The PDK used here is IHP SG13G2 with a modified .lib file: the timing, capacitance and power values were changed, while the .lef, .gds and wire RC files are unchanged. All results below are for the modified .lib, and differ from what the original PDK gives.

$ cat src/rtl/v_instr_issue.sv
// v_instr_issue: buffers vector instructions with their rs1 operand and issues them
// one at a time to the vector coprocessor, with a watchdog for hung instructions.
//
// state  | meaning
// S_IDLE | nothing presented; pops the FIFO head when one is waiting
// S_EXEC | cur instruction presented to the coprocessor until it retires
module v_instr_issue #(
    parameter int DEPTH   = 4,
    parameter int TIMEOUT = 64
) (
    input  logic                   clk,
    input  logic                   nrst,
    input  logic                   in_valid,
    output logic                   in_ready,
    input  logic [31:0]            in_instr,
    input  logic [31:0]            in_xdata,
    input  logic                   flush,
    output logic [31:0]            cp_instr,
    output logic [31:0]            cp_xdata,
    output logic                   cp_valid,
    input  logic                   cp_done,
    output logic                   retired,
    output logic                   busy,
    output logic [$clog2(DEPTH):0] count,
    output logic                   err_timeout
);
    localparam int AW = $clog2(DEPTH);
    localparam int TW = $clog2(TIMEOUT);

    typedef enum logic {
        S_IDLE = 1'b0,
        S_EXEC = 1'b1
    } state_t;

    state_t        r_state;
    state_t        w_state_nxt;

    logic [AW:0]   r_wr_ptr;
    logic [AW:0]   r_rd_ptr;
    logic [31:0]   r_mem_instr [DEPTH];
    logic [31:0]   r_mem_xdata [DEPTH];

    logic [31:0]   r_cur_instr;
    logic [31:0]   r_cur_xdata;
    logic [TW-1:0] r_timer;
    logic          r_err;

    logic          w_full;
    logic          w_empty;
    logic          w_push;
    logic          w_pop;
    logic          w_cur_cfg;
    logic          w_retire;
    logic          w_timeout_hit;

    // Full when the pointers agree on the index but differ in the wrap bit.
    assign w_full  = (r_wr_ptr[AW] != r_rd_ptr[AW]) &&
                     (r_wr_ptr[AW-1:0] == r_rd_ptr[AW-1:0]);
    assign w_empty = (r_wr_ptr == r_rd_ptr);

    assign in_ready = !w_full && !flush;
    assign w_push   = in_valid && in_ready;

    // vsetvli-class: OP-V major opcode with funct3 = OPCFG.
    assign w_cur_cfg = (r_cur_instr[6:0] == 7'b1010111) &&
                       (r_cur_instr[14:12] == 3'b111);

    always_comb begin
        w_state_nxt   = r_state;
        w_pop         = 1'b0;
        w_retire      = 1'b0;
        w_timeout_hit = 1'b0;
        case (r_state)
            S_IDLE: begin
                if (!w_empty) begin
                    w_pop       = 1'b1;
                    w_state_nxt = S_EXEC;
                end
            end
            S_EXEC: begin
                if (w_cur_cfg || cp_done) begin
                    w_retire    = 1'b1;
                    w_state_nxt = S_IDLE;
                end else if (r_timer == TW'(TIMEOUT - 1)) begin
                    w_timeout_hit = 1'b1;
                    w_retire      = 1'b1;
                    w_state_nxt   = S_IDLE;
                end
            end
            default: w_state_nxt = S_IDLE;
        endcase
        // Aborted work (flush or reset) never reports a retirement.
        if (flush || nrst) begin
            w_pop         = 1'b0;
            w_retire      = 1'b0;
            w_timeout_hit = 1'b0;
            w_state_nxt   = S_IDLE;
        end
    end

    always_ff @(posedge clk) begin
        if (nrst) begin
            r_state <= S_IDLE;
        end else begin
            r_state <= w_state_nxt;
        end
    end

    always_ff @(posedge clk) begin
        if (nrst || flush) begin
            r_wr_ptr <= '0;
            r_rd_ptr <= '0;
        end else begin
            if (w_push) begin
                r_wr_ptr <= r_wr_ptr + (AW + 1)'(1);
            end
            if (w_pop) begin
                r_rd_ptr <= r_rd_ptr + (AW + 1)'(1);
            end
        end
    end

    // Storage needs no reset; occupancy is defined by the pointers alone.
    always_ff @(posedge clk) begin
        if (w_push) begin
            r_mem_instr[r_wr_ptr[AW-1:0]] <= in_instr;
            r_mem_xdata[r_wr_ptr[AW-1:0]] <= in_xdata;
        end
    end

    always_ff @(posedge clk) begin
        if (nrst || flush) begin
            r_cur_instr <= '0;
            r_cur_xdata <= '0;
        end else if (w_pop) begin
            r_cur_instr <= r_mem_instr[r_rd_ptr[AW-1:0]];
            r_cur_xdata <= r_mem_xdata[r_rd_ptr[AW-1:0]];
        end
    end

    always_ff @(posedge clk) begin
        if (nrst || flush || w_pop) begin
            r_timer <= '0;
        end else if (r_state == S_EXEC && !w_retire) begin
            r_timer <= r_timer + TW'(1);
        end
    end

    always_ff @(posedge clk) begin
        if (nrst) begin
            r_err <= 1'b0;
        end else if (w_timeout_hit) begin
            r_err <= 1'b1;
        end
    end

    assign cp_valid    = (r_state == S_EXEC);
    assign cp_instr    = cp_valid ? r_cur_instr : 32'h0;
    assign cp_xdata    = cp_valid ? r_cur_xdata : 32'h0;
    assign retired     = w_retire;
    assign busy        = (r_state != S_IDLE) || !w_empty;
    assign count       = r_wr_ptr - r_rd_ptr;
    assign err_timeout = r_err;

endmodule

$ cat config.mk
export PLATFORM = ihp-sg13g2
export DESIGN_NAME = v_instr_issue
export DESIGN_NICKNAME = d
export VERILOG_FILES = /design/src/rtl/v_instr_issue.sv
export SDC_FILE = /design/constraint.sdc
export NUM_CORES = 1
export LEC_CHECK = 0
export CAP_MARGIN = 20
export CORE_MARGIN = 24
export CORE_UTILIZATION = 40
export DETAILED_ROUTE_END_ITERATION = 10
export DONT_BUFFER_PORTS = 1
export LIB_FILES = /design/modified/sg13g2_stdcell_typ_1p20V_25C.lib
export PLACE_DENSITY_LB_ADDON = 0.1
export SLEW_MARGIN = 20
export SYNTH_ARGS = -nofsm -noshare
export SYNTH_HDL_FRONTEND = slang
export SYNTH_SLANG_ARGS = --single-unit
$ cat constraint.sdc
create_clock -name clk -period 1.7 [get_ports clk]
set_input_delay 0.34 -clock clk [delete_from_list [all_inputs] [get_ports clk]]
set_output_delay 0.34 -clock clk [all_outputs]
set_load 0.01 [all_outputs]
$ cat ihp-sg13g2_excerpts/config.mk
# Some lines of ihp-sg13g2/config.mk
# A value set with ?= is a default, which the design's own settings replace.
export DONT_USE_CELLS += \
sg13g2_lgcp_1 \
sg13g2_sighold \
sg13g2_slgcp_1 \
sg13g2_dfrbp_2
export CORE_MARGIN ?= 17.5
export PLACE_DENSITY ?= 0.65
export MIN_ROUTING_LAYER    ?= Metal2
export MAX_ROUTING_LAYER    ?= Metal5
$ cat ihp-sg13g2_excerpts/tech.lef
# Some lines of ihp-sg13g2/lef/sg13g2_tech.lef
LAYER Metal1
  TYPE ROUTING ;
  DIRECTION HORIZONTAL ;
  PITCH 0.42 ;
  WIDTH 0.16 ;
END Metal1
LAYER Metal2
  TYPE ROUTING ;
  DIRECTION VERTICAL ;
  PITCH 0.48 ;
  WIDTH 0.20 ;
END Metal2
LAYER Metal3
  TYPE ROUTING ;
  DIRECTION HORIZONTAL ;
  PITCH 0.42 ;
  WIDTH 0.20 ;
END Metal3
LAYER Metal4
  TYPE ROUTING ;
  DIRECTION VERTICAL ;
  PITCH 0.48 ;
  WIDTH 0.20 ;
END Metal4
LAYER Metal5
  TYPE ROUTING ;
  DIRECTION HORIZONTAL ;
  PITCH 0.42 ;
  WIDTH 0.20 ;
END Metal5
# Some lines of ihp-sg13g2/lef/sg13g2_stdcell.lef
SITE CoreSite
  CLASS CORE ;
  SIZE 0.48 BY 3.78 ;
END CoreSite
$ cat ihp-sg13g2_excerpts/setRC.tcl
# Some lines of ihp-sg13g2/setRC.tcl
# Resistance in kohm and capacitance in pF, per um of wire. Final timing uses extracted values instead.
set_layer_rc -layer Metal2 -resistance 2.53519E-03 -capacitance 1.69121E-04
set_layer_rc -layer Metal3 -resistance 1.54329E-03 -capacitance 1.82832E-04
set_layer_rc -layer Metal4 -resistance 6.31424E-04 -capacitance 1.66454E-04
set_layer_rc -layer Metal5 -resistance 6.84051E-04 -capacitance 8.57431E-05
set_wire_rc -signal -resistance 2.07259E-03 -capacitance 1.73072E-04
set_wire_rc -clock -resistance 2.48603E-03 -capacitance 1.44812E-04
$ cat ihp-sg13g2_excerpts/modified/cells.lib
/* Modified .lib (not the original IHP SG13G2 values) */
/* An excerpt, not the whole library; the values are the modified ones that the flow read. It holds,
   for a selection of cell families, the type with the most total area after synthesis (run 1). It
   also covers part of the worst setup path after synthesis (run 1). Delay tables are given for some
   arcs of that path, cut to the rows and columns near its slews and loads. Further tables are
   examples, with their first few index points only. Other cells, attributes and tables are omitted.
   */
/* /design/modified/sg13g2_stdcell_typ_1p20V_25C.lib (modified) */
library (sg13g2_stdcell_typ_1p20V_25C) {
  delay_model : table_lookup;
  capacitive_load_unit (1,pf);
  leakage_power_unit : "1pW";
  time_unit : "1ns";
  voltage_unit : "1V";
  nom_voltage : 1.2;
  power_lut_template (POWER_7x7ds1) {
    variable_1 : input_transition_time;
    variable_2 : total_output_net_capacitance;
  }
  lu_table_template (TIMING_DELAY_7x7ds1) {
    variable_1 : input_net_transition;
    variable_2 : total_output_net_capacitance;
  }
  power_lut_template (passive_POWER_7x1ds1) {
    variable_1 : input_transition_time;
  }
  cell (sg13g2_a21oi_1) {
    area : 9.072;
    cell_leakage_power : 51.5147;
    pin (Y) {
      direction : "output";
      function : "!((A1*A2)+B1)";
      timing () {
        related_pin : "A1";
        timing_sense : negative_unate;
        timing_type : combinational;
        cell_rise (TIMING_DELAY_7x7ds1) {
          index_1 ("0.0186, 0.0966, 0.174");
          index_2 ("0.001, 0.0234");
          values ( \
            "0.0290843, 0.110796", \
            "0.0450416, 0.13092", \
            "0.0537767, 0.14784" \
          );
        }
      }
    }
    pin (A1) {
      direction : "input";
      capacitance : 0.00379754;
      rise_capacitance : 0.00376226;
      fall_capacitance : 0.00383282;
    }
    pin (A2) {
      direction : "input";
      capacitance : 0.00384236;
      rise_capacitance : 0.00390073;
      fall_capacitance : 0.00378398;
    }
    pin (B1) {
      direction : "input";
      capacitance : 0.00362665;
      rise_capacitance : 0.00371549;
      fall_capacitance : 0.00353782;
    }
  }
  cell (sg13g2_and2_1) {
    area : 9.072;
    cell_leakage_power : 93.5748;
    pin (X) {
      direction : "output";
      function : "(A*B)";
      timing () {
        related_pin : "A";
        timing_sense : positive_unate;
        timing_type : combinational;
        cell_rise (TIMING_DELAY_7x7ds1) {
          index_1 ("0.0186, 0.0966, 0.174");
          index_2 ("0.001, 0.0234");
          values ( \
            "0.0457453, 0.0932066", \
            "0.0679562, 0.116089", \
            "0.0825316, 0.131235" \
          );
        }
      }
    }
    pin (A) {
      direction : "input";
      capacitance : 0.00279682;
      rise_capacitance : 0.00279881;
      fall_capacitance : 0.00279481;
    }
    pin (B) {
      direction : "input";
      capacitance : 0.00278973;
      rise_capacitance : 0.00284845;
      fall_capacitance : 0.00273101;
    }
  }
  cell (sg13g2_buf_1) {
    area : 7.2576;
    pin (X) {
      direction : "output";
      function : "A";
      timing () {
        related_pin : "A";
        timing_sense : positive_unate;
        timing_type : combinational;
        cell_fall (TIMING_DELAY_7x7ds1) {
          index_1 ("0.0186, 0.0966, 0.174");
          index_2 ("0.001, 0.0234, 0.039, 0.0648");
          values ( \
            "0.0342539, 0.0701292, 0.0928031, 0.130109", \
            "0.0555628, 0.0923884, 0.115105, 0.152441", \
            "0.0685237, 0.106252, 0.129039, 0.166475" \
          );
        }
      }
    }
    pin (A) {
      direction : "input";
      capacitance : 0.00255763;
      rise_capacitance : 0.00259078;
      fall_capacitance : 0.00252448;
    }
  }
  cell (sg13g2_buf_16) {
    area : 45.36;
    cell_leakage_power : 1039.04;
    pin (X) {
      direction : "output";
      function : "A";
    }
    pin (A) {
      direction : "input";
      capacitance : 0.0192664;
      rise_capacitance : 0.0195895;
      fall_capacitance : 0.0189433;
    }
  }
  cell (sg13g2_dfrbpq_1) {
    area : 48.9888;
    cell_leakage_power : 433.939;
    pin (Q) {
      direction : "output";
      function : "IQ";
      timing () {
        related_pin : "CLK";
        timing_sense : non_unate;
        timing_type : rising_edge;
        cell_rise (TIMING_DELAY_7x7ds1) {
          index_1 ("0.0186, 0.0966, 0.174");
          index_2 ("0.001, 0.0234");
          values ( \
            "0.148496, 0.210478", \
            "0.184189, 0.246717", \
            "0.208574, 0.270987" \
          );
        }
      }
    }
    pin (CLK) {
      direction : "input";
      capacitance : 0.00254811;
      rise_capacitance : 0.0027318;
      fall_capacitance : 0.00233379;
      internal_power () {
        rise_power (passive_POWER_7x1ds1) {
          index_1 ("0.0186, 0.0966");
          values ( \
            "0.00740136, 0.00714254" \
          );
        }
      }
    }
    pin (D) {
      direction : "input";
      capacitance : 0.00130605;
      rise_capacitance : 0.00129677;
      fall_capacitance : 0.00131534;
    }
    pin (RESET_B) {
      direction : "input";
      capacitance : 0.00467973;
      rise_capacitance : 0.00468886;
      fall_capacitance : 0.00467211;
    }
    ff (IQ,IQN) {
      clear : "RESET_B'";
      clocked_on : "CLK";
      next_state : "D";
    }
  }
  cell (sg13g2_inv_1) {
    area : 5.4432;
    cell_leakage_power : 37.1719;
    pin (Y) {
      direction : "output";
      function : "!(A)";
      timing () {
        related_pin : "A";
        timing_sense : negative_unate;
        timing_type : combinational;
        cell_rise (TIMING_DELAY_7x7ds1) {
          index_1 ("0.0186, 0.0966");
          index_2 ("0.001, 0.0234");
          values ( \
            "0.0191252, 0.0789541", \
            "0.0370451, 0.118462" \
          );
        }
      }
    }
    pin (A) {
      direction : "input";
      capacitance : 0.00235131;
      rise_capacitance : 0.00239374;
      fall_capacitance : 0.00230888;
    }
  }
  cell (sg13g2_mux2_1) {
    area : 18.144;
    cell_leakage_power : 100.999;
    pin (X) {
      direction : "output";
      function : "(!S*A0)+(S*A1)";
      timing () {
        related_pin : "A0";
        timing_sense : positive_unate;
        timing_type : combinational;
        cell_rise (TIMING_DELAY_7x7ds1) {
          index_1 ("0.0186, 0.0966");
          index_2 ("0.001, 0.0234, 0.039");
          values ( \
            "0.0832059, 0.157582, 0.204333", \
            "0.120608, 0.195335, 0.242187" \
          );
        }
      }
      internal_power () {
        related_pin : "S";
        rise_power (POWER_7x7ds1) {
          index_1 ("0.0186, 0.0966");
          index_2 ("0.001, 0.0234, 0.039");
          values ( \
            "0.00753372, 0.00784962, 0.00787244", \
            "0.00745791, 0.00775779, 0.00780626" \
          );
        }
      }
    }
    pin (A0) {
      direction : "input";
      capacitance : 0.00230786;
      rise_capacitance : 0.0023431;
      fall_capacitance : 0.00227261;
    }
    pin (A1) {
      direction : "input";
      capacitance : 0.00239423;
      rise_capacitance : 0.00242933;
      fall_capacitance : 0.00235913;
    }
    pin (S) {
      direction : "input";
      capacitance : 0.00419176;
      rise_capacitance : 0.00423017;
      fall_capacitance : 0.00415334;
    }
  }
  cell (sg13g2_nand2_1) {
    area : 7.2576;
    cell_leakage_power : 44.6851;
    pin (Y) {
      direction : "output";
      function : "!(A*B)";
      timing () {
        related_pin : "A";
        timing_sense : negative_unate;
        timing_type : combinational;
        cell_rise (TIMING_DELAY_7x7ds1) {
          index_1 ("0.0186, 0.0966, 0.174");
          index_2 ("0.001, 0.0234, 0.039");
          values ( \
            "0.0143123, 0.054722, 0.0819605", \
            "0.0275345, 0.0815932, 0.109803", \
            "0.034133, 0.102884, 0.134463" \
          );
        }
      }
      internal_power () {
        related_pin : "B";
        rise_power (POWER_7x7ds1) {
          index_1 ("0.0186, 0.0966, 0.174");
          index_2 ("0.001, 0.0234");
          values ( \
            "0.00164961, 0.00177438", \
            "0.0015206, 0.00165926", \
            "0.00161898, 0.00160711" \
          );
        }
      }
    }
    pin (A) {
      direction : "input";
      capacitance : 0.00268391;
      rise_capacitance : 0.00272271;
      fall_capacitance : 0.00264512;
    }
    pin (B) {
      direction : "input";
      capacitance : 0.00276965;
      rise_capacitance : 0.00287931;
      fall_capacitance : 0.00265999;
    }
  }
  cell (sg13g2_nor2_1) {
    area : 7.2576;
    cell_leakage_power : 44.7787;
    pin (Y) {
      direction : "output";
      function : "!(A+B)";
      timing () {
        related_pin : "A";
        timing_sense : negative_unate;
        timing_type : combinational;
        cell_rise (TIMING_DELAY_7x7ds1) {
          index_1 ("0.0186, 0.0966, 0.174");
          index_2 ("0.001, 0.0234");
          values ( \
            "0.0276856, 0.114125", \
            "0.043303, 0.134666", \
            "0.0517889, 0.152589" \
          );
        }
      }
    }
    pin (A) {
      direction : "input";
      capacitance : 0.0031319;
      rise_capacitance : 0.00310255;
      fall_capacitance : 0.00316126;
    }
    pin (B) {
      direction : "input";
      capacitance : 0.00300663;
      rise_capacitance : 0.00308255;
      fall_capacitance : 0.0029307;
    }
  }
  cell (sg13g2_o21ai_1) {
    area : 9.072;
    cell_leakage_power : 79.7832;
    pin (Y) {
      direction : "output";
      function : "!((A1+A2)*B1)";
      timing () {
        related_pin : "A1";
        timing_sense : negative_unate;
        timing_type : combinational;
        cell_rise (TIMING_DELAY_7x7ds1) {
          index_1 ("0.0186, 0.0966");
          index_2 ("0.001, 0.0234, 0.039");
          values ( \
            "0.0668415, 0.223627, 0.330984", \
            "0.0953483, 0.256032, 0.363672" \
          );
        }
      }
    }
    pin (A1) {
      direction : "input";
      capacitance : 0.00337155;
      rise_capacitance : 0.00346418;
      fall_capacitance : 0.00327892;
    }
    pin (A2) {
      direction : "input";
      capacitance : 0.0033406;
      rise_capacitance : 0.00352754;
      fall_capacitance : 0.00315366;
    }
    pin (B1) {
      direction : "input";
      capacitance : 0.00320963;
      rise_capacitance : 0.00329962;
      fall_capacitance : 0.00311964;
    }
  }
  cell (sg13g2_or2_1) {
    area : 9.072;
    cell_leakage_power : 85.0223;
    pin (X) {
      direction : "output";
      function : "(A+B)";
      timing () {
        related_pin : "A";
        timing_sense : positive_unate;
        timing_type : combinational;
        cell_fall (TIMING_DELAY_7x7ds1) {
          index_1 ("0.0186, 0.0966, 0.174");
          index_2 ("0.001, 0.0234");
          values ( \
            "0.0788191, 0.13377", \
            "0.103775, 0.159424", \
            "0.121206, 0.178286" \
          );
        }
      }
    }
    pin (A) {
      direction : "input";
      capacitance : 0.00254281;
      rise_capacitance : 0.00253308;
      fall_capacitance : 0.00255254;
    }
    pin (B) {
      direction : "input";
      capacitance : 0.00236603;
      rise_capacitance : 0.00241943;
      fall_capacitance : 0.00231263;
    }
  }
  cell (sg13g2_tiehi) {
    area : 7.2576;
    cell_leakage_power : 44.1302;
    pin (L_HI) {
      direction : "output";
      function : "1";
    }
  }
  cell (sg13g2_xnor2_1) {
    area : 14.5152;
    cell_leakage_power : 134.389;
    pin (Y) {
      direction : "output";
      function : "!(A^B)";
      timing () {
        related_pin : "A";
        timing_sense : non_unate;
        timing_type : combinational;
        cell_rise (TIMING_DELAY_7x7ds1) {
          index_1 ("0.0186, 0.0966, 0.174");
          index_2 ("0.001, 0.0234, 0.039");
          values ( \
            "0.0320937, 0.109985, 0.163045", \
            "0.0483433, 0.128964, 0.182239", \
            "0.0584378, 0.145357, 0.199091" \
          );
        }
      }
    }
    pin (A) {
      direction : "input";
      capacitance : 0.0069148;
      rise_capacitance : 0.00695563;
      fall_capacitance : 0.00687398;
    }
    pin (B) {
      direction : "input";
      capacitance : 0.00625862;
      rise_capacitance : 0.00628482;
      fall_capacitance : 0.00623242;
    }
  }
}
# results with the modified .lib
== Use of the excerpt's cells after synthesis (run 1) ==
Cells by type
  dfrbpq_1: count 334, total area 16362.3 um^2
  mux2_1: count 256, total area 4644.9 um^2
  nand2_1: count 133, total area 965.3 um^2
  buf_16: count 18, total area 816.5 um^2
  a21oi_1: count 68, total area 616.9 um^2
  and2_1: count 67, total area 607.8 um^2
  buf_1: count 35, total area 254.0 um^2
  xnor2_1: count 10, total area 145.2 um^2
  nor2_1: count 17, total area 123.4 um^2
  o21ai_1: count 6, total area 54.4 um^2
  or2_1: count 4, total area 36.3 um^2
  inv_1: count 4, total area 21.8 um^2
  tiehi: count 1, total area 7.3 um^2
  other types (18): count 129, total area 3293.1 um^2
  all cells: count 1082, total area 27949.0 um^2

== Cell delays on the worst setup path before layout (run 1) ==
No wires, ideal clock.
Start of the path
  path kind: input -> output
  arrival at the input port: 0.3400 ns
Arcs
  or2_1: pins A to X, edges fall to fall, input slew 0.0000 ns, fanout 1, output load 0.0025 pF, arc delay 0.0766 ns
  buf_1: pins A to X, edges fall to fall, input slew 0.0224 ns, fanout 3, output load 0.0081 pF, arc delay 0.0467 ns
  buf_1: pins A to X, edges fall to fall, input slew 0.0229 ns, fanout 10, output load 0.0262 pF, arc delay 0.0755 ns
  buf_1: pins A to X, edges fall to fall, input slew 0.0574 ns, fanout 10, output load 0.0335 pF, arc delay 0.0959 ns
  nor2_1: pins A to Y, edges fall to rise, input slew 0.0716 ns, fanout 1, output load 0.0100 pF, arc delay 0.0744 ns
End of the path
  arrival: 0.7090 ns
  data required time: 1.3600 ns
  slack: 0.6510 ns

# results with the modified .lib
==> results of run 1 <==
cell usage after synthesis:
cell	count
or4_1	1
nor4_1	1
nand2b_1	3
nor3_2	3
o21ai_1	6
buf_8	11
inv_2	1
inv_1	4
xnor2_1	10
nand2b_2	1
xor2_1	4
buf_1	35
buf_2	13
tiehi	1
nor4_2	1
nor2_1	17
nand3_1	8
dfrbpq_1	334
a21o_1	1
and2_1	67
nand2_1	133
or2_1	4
a21oi_1	68
buf_16	18
mux4_1	64
buf_4	3
and3_1	2
nor3_1	1
mux2_1	256
nor2b_1	5
nand4_1	6
layout make-up:
cell class	instances	area [µm²]	share of cell area, %
sequential	334	16360	50.80
multi-input combinational	662	10060	31.23
tie	334	2424	7.526
clock buffer	57	2390	7.419
timing repair buffer	115	938.0	2.912
inverter	5	29.03	0.09013
clock inverter	1	7.258	0.02253
sequential cells by signal, indices dropped and copies added (netlist names):
name         count
r_mem_instr    128
err_timeout      1
r_cur_instr     32
r_cur_xdata     32
r_wr_ptr         3
r_rd_ptr         3
cp_valid         1
r_timer          6
r_mem_xdata    128
layer usage:
| metal | vias to the layer above | wire length, µm | global-route usage (%) |
|---|---|---|---|
| Metal3 | 23 | 23400 | 11.50 |
| Metal2 | 3886 | 26510 | 15.97 |
| Metal1 | 4668 | - | - |
| Metal5 | - | 7 | 0 |
| Metal4 | 2 | 283 | 0 |
report_power, final:
group          internal (mW)  switching, mW
sequential              7.80          0.231
combinational          0.494          0.310
clock                   3.19           2.37
total                   11.5           2.91
per-stage QoR:
step	power, mW	utilization [%]
2_1_floorplan	8.678	-
3_3_place_gp	8.862	43.30
3_5_place_dp	8.870	43.30
4_1_cts	14.51	46.78
5_1_grt	14.96	46.78
6_report	14.40	46.78
path summary, 6_finish.rpt:
check | startpoint | to | slack, ns | depth (start not counted)
worst max-delay path | r_rd_ptr[1]$_SDFFE_PP0P_ | busy | 0.34 | 4
worst min-delay path | nrst | err_timeout$_SDFFE_PP0P_ | 0.18 | 1
worst max register to register | r_rd_ptr[0]$_SDFFE_PP0P_ | r_cur_instr[9]$_SDFFE_PP0P_ | 0.41 | 6
worst min register to register | r_timer[5]$_SDFFE_PP0P_ | r_timer[5]$_SDFFE_PP0P_ | 0.24 | 2
cell usage in the layout, fill, tap and decap left out, drive strengths merged, types with 5 or more instances in the layout:
cell type / instances
nand4: 6
o21ai: 6
buf: 172
mux2: 256
xnor2: 10
nor2: 17
a21oi: 68
and2: 67
nor2b: 5
mux4: 64
tiehi: 334
dfrbpq: 334
inv: 6
nand3: 8
nand2: 133
worst max-delay path, cell delays in order, from the launching register on:
cell,delay (ns)
dfrbpq_1,0.21
buf_1,0.17
xnor2_1,0.10
nand3_1,0.17
or2_1,0.17
kinds of logic (layout without fill, tap and decap cells):
logic type | Yosys count | in the layout | synth area share (%)
simple gates | 253 | 253 | 7.472
compound gates | 75 | 75 | 2.447
xor+xnor | 14 | 14 | 0.7271
buf+inv | 85 | 178 | 5.440
flops | 334 | 334 | 58.54
other cells | 1 | 334 | 0.02597
mux | 320 | 320 | 25.34
==> flow_metrics.env, run 1 <==
export IMPL_drv_fanout=0
export IMPL_hold_path_class="primary input to flop"
export IMPL_drv_cap=0
export IMPL_grt_pass1_wl_mm=74.50
export IMPL_crit_path_end_kind="output port"
export IMPL_post_dp_cell_area_mm2=0.02981
export IMPL_cts_tree="built"
export IMPL_overflow=0
export IMPL_drt_total_wl_mm=50.20
export IMPL_synthTopCellsByArea="dfrbpq_1 (59%), mux2_1 (17%), mux4_1 (8.7%)"
export IMPL_die_area_mm2=0.09755
export IMPL_first_pass_iters=4
export IMPL_leakage_nw=1865
export IMPL_syn_inst=1082
export IMPL_whs_ns=0.1782
export IMPL_place_congestion=0.4916
export IMPL_numPortBuffers=0
export IMPL_peakVddDrop_uv=8819
export IMPL_drt_iter0_markers=329
export IMPL_tightest_slew_ns=0.4680
export IMPL_syn_avg_cell_area_um2=25.83
export IMPL_die_x_um=312.3
export IMPL_taps=0
export IMPL_cts_clk_slew_worst_paths_ns=0.02
export IMPL_postCtsSetupBuffers=0
export IMPL_setup_viol=0
export IMPL_clockRootBuffer="buf_8"
export IMPL_finalCriticalPeriod_ns=1.364
export IMPL_ant_nets=0
export IMPL_critPathLaunchType="flop"
export IMPL_fmax_mhz=733.0
export IMPL_critPathKind="flop to output port"
export IMPL_vias=8579
export IMPL_dp_slack_ns=0.3686
export IMPL_final_fill_count=3828
export IMPL_cp_required_ns=1.36
export IMPL_yosysSeqAreaShare_pct=58.54
export IMPL_h_tree_depth=3
export IMPL_fin_nets=1572
export IMPL_worstPathArrival_ns=1.02
export IMPL_finalCritPeriodShare_pct=80.25
export IMPL_clk_latency_ns=0.21
export IMPL_hold_buffers=0
export IMPL_synth_distinct_cells=31
export IMPL_fin_skew_ns=0.005365
export IMPL_slew_headroom_pct=81.34
export IMPL_maxSlewViolCount=0
export IMPL_antenna_found_initial=0
export IMPL_start_util_pct=40.59
export IMPL_grt_max_degree=9
export IMPL_final_area_mm2=0.03221
export IMPL_route_detailed_drc=0
export IMPL_gr_usage_all_layers_pct=6.763
export IMPL_syn_area_mm2=0.02795
export IMPL_ctsResizeCount=0
export IMPL_outcome="finished, final reports clean"
export IMPL_synth_seq_cells=334
export IMPL_cts_buffers=51
export IMPL_stdcell_count=1508
export IMPL_fp_row_count=69
export IMPL_diodes=0
export IMPL_post_dp_hpwl_mm=38.10
export IMPL_synth_largest_area_cell="dfrbpq_1"
export IMPL_finalHoldViolations=0
export IMPL_grt_pass1_vias=9487
export IMPL_power_density_mw_per_mm2=447.1
export IMPL_layout_setup_ws_ns=0.3357
export IMPL_die_h_um=312.3
export IMPL_cts_sinks=334
export IMPL_synth_yosys_warnings=1
export IMPL_drive_above_1_share_pct=5.968
export IMPL_rsz0062_at_grt="false"
export IMPL_via_per_inst=5.689
export IMPL_wl_per_cell_um=33.29
export IMPL_core_area_mm2=0.06886
export IMPL_top_level_ports=141
export IMPL_yosysTopAreaCellShare_pct=58.54
export IMPL_timing_setup_tns_ns=0
export IMPL_clockBufferDepth=3
export IMPL_place_inst=1450
export IMPL_area_growth_pct=15.24
export IMPL_worstPathMaxFanout=8
No activity file was read; power rests on OpenSTA's default activity.
==> inputs of run 2 (changes only) <==
- clock period: 1.7 -> 1.2 ns (I/O delays scaled with it)
# results with the modified .lib
==> flow_metrics.env, run 2 (synthesized netlist as in run 1, its figures left out) <==
export IMPL_worstPathArrival_ns=0.90
export IMPL_core_area_mm2=0.06886
export IMPL_drt_total_wl_mm=49.70
export IMPL_grt_pass1_wl_mm=74.06
export IMPL_peakVddDrop_uv=8980
export IMPL_hold_depth=1
export IMPL_wl_per_cell_um=32.57
export IMPL_first_pass_iters=4
export IMPL_via_per_inst=5.613
export IMPL_route_detailed_drc=0
export IMPL_grt_pass1_vias=9613
export IMPL_route_metal4_wl_um=312
export IMPL_die_x_um=312.3
export IMPL_maxSlewViolCount=0
export IMPL_finalCriticalPeriod_ns=1.135
export IMPL_wl_metal3_mm=22.14
export IMPL_dp_slack_ns=0.09245
export IMPL_setup_viol=0
export IMPL_fin_skew_ns=0.007108
export IMPL_tightest_slew_ns=0.2704
export IMPL_r2r_cells=7
export IMPL_fp_row_count=69
export IMPL_post_dp_hpwl_mm=38.35
export IMPL_cts_tree="built"
export IMPL_place_congestion=0.4935
export IMPL_cts_sinks=334
export IMPL_critPathKind="flop to output port"
export IMPL_diodes=0
export IMPL_leakage_nw=1856
export IMPL_worstPathMaxFanout=3
export IMPL_die_h_um=312.3
export IMPL_critPathLaunchType="flop"
export IMPL_drv_cap=0
export IMPL_taps=0
export IMPL_clockBufferDepth=3
export IMPL_drt_iter0_markers=280
export IMPL_cts_clk_slew_worst_paths_ns=0.02
export IMPL_clk_latency_ns=0.21
export IMPL_vias=8565
export IMPL_h_tree_depth=3
export IMPL_drive_above_1_share_pct=7.929
export IMPL_numPortBuffers=0
export IMPL_slew_headroom_pct=89.21
export IMPL_wl_metal2_mm=27.24
export IMPL_drv_fanout=0
export IMPL_finalCritPeriodShare_pct=94.60
export IMPL_ant_nets=0
export IMPL_area_growth_pct=16.01
export IMPL_fin_nets=1590
export IMPL_final_cell_mix="tiehi (334), dfrbpq_1 (329), mux2_1 (256)"
export IMPL_cts_buffers=51
export IMPL_finalHoldViolations=0
export IMPL_die_area_mm2=0.09755
export IMPL_gr_usage_all_layers_pct=6.696
export IMPL_grt_max_degree=9
export IMPL_crit_path_end_kind="output port"
export IMPL_highest_layer="Metal4"
export IMPL_clockRootBuffer="buf_8"
export IMPL_utilization_pct=47.09
export IMPL_hold_path_class="primary input to flop"
export IMPL_outcome="finished, final reports clean"
export IMPL_top_level_ports=141
export IMPL_antenna_found_initial=0
export IMPL_cp_required_ns=0.96
export IMPL_start_util_pct=40.59
export IMPL_rsz0062_at_grt="true"
export IMPL_fmax_mhz=880.9
export IMPL_overflow=0
export IMPL_power_density_mw_per_mm2=629.5
export IMPL_hold_buffers=0
export IMPL_layout_setup_ws_ns=0.06477
export IMPL_layout_commonest_cell="tiehi"
run 2: cell types whose count changed in the layout (fill, tap and decap cells not counted), moves of 5 or more:
| cell | change |
|---|---|
| buf_2 | +21 |
| dfrbpq_1 | -5 |
| buf_1 | -5 |
| dfrbpq_2 | +5 |
run 2: path summary, 6_finish.rpt:
path	endpoint	slack, ns	from
setup / recovery	retired	0.06	r_cur_instr[14]$_SDFFE_PP0P_
hold reg to reg	r_timer[5]$_SDFFE_PP0P_	0.24	r_timer[5]$_SDFFE_PP0P_
setup reg to reg	r_mem_instr[2][27]$_DFFE_PP_	0.10	r_rd_ptr[1]$_SDFFE_PP0P_
hold / removal	err_timeout$_SDFFE_PP0P_	0.08	nrst
run 2: per-stage QoR:
step | area [µm²] | cells | setup TNS (ns) | total power, mW | hold WS (ns)
after floorplan | 30370 | 1415 | 0 | 12.29 | 0.2242
after global placement | 29940 | 1462 | 0 | 12.57 | 0.2345
after detailed placement | 29940 | 1462 | 0 | 12.58 | 0.2357
after CTS | 32380 | 1523 | 0 | 20.59 | 0.04478
after global routing | 32420 | 1526 | -0.03680 | 21.24 | 0.03545
final | 32420 | 1526 | 0 | 20.41 | 0.07945
run 2: report_power, final:
group | total (mW) | internal (mW) | switching, mW
Clock | 7.88 | 4.52 | 3.36
Sequential | 11.4 | 11.1 | 0.325
Combinational | 1.15 | 0.704 | 0.442
Total | 20.4 | 16.3 | 4.13
run 2: critical path, stage by stage (launching register included):
cell      delay [ns]
dfrbpq_2        0.17
nand4_1         0.08
buf_4           0.06
or4_1           0.13
buf_4           0.06
nand2_1         0.02
o21ai_1         0.09
nor2_2          0.08
run 2: area by class of cell:
| class | count | area, µm² |
|---|---|---|
| clock buffer | 57 | 2390 |
| sequential | 334 | 16370 |
| fill | 3835 | 36430 |
| tie | 334 | 2424 |
| multi-input combinational | 662 | 10070 |
| inverter | 5 | 29.03 |
| timing repair buffer | 133 | 1130 |
| clock inverter | 1 | 7.258 |
run 2: metal layers:
layer   track usage [%]  up-vias
Metal2            16.27     3810
Metal4                0        0
Metal5                0        -
Metal1                -     4712
Metal3            11.02       43
run 2: repair_timing:
item / CTS / global route
setup buffers: 3 / 3
gates resized for setup: 1 / 8
cloned: 0 / 0
pin swaps: 2 / 3
endpoints found under the setup margin: 1 / 4
hold endpoints to repair: 0 / 0
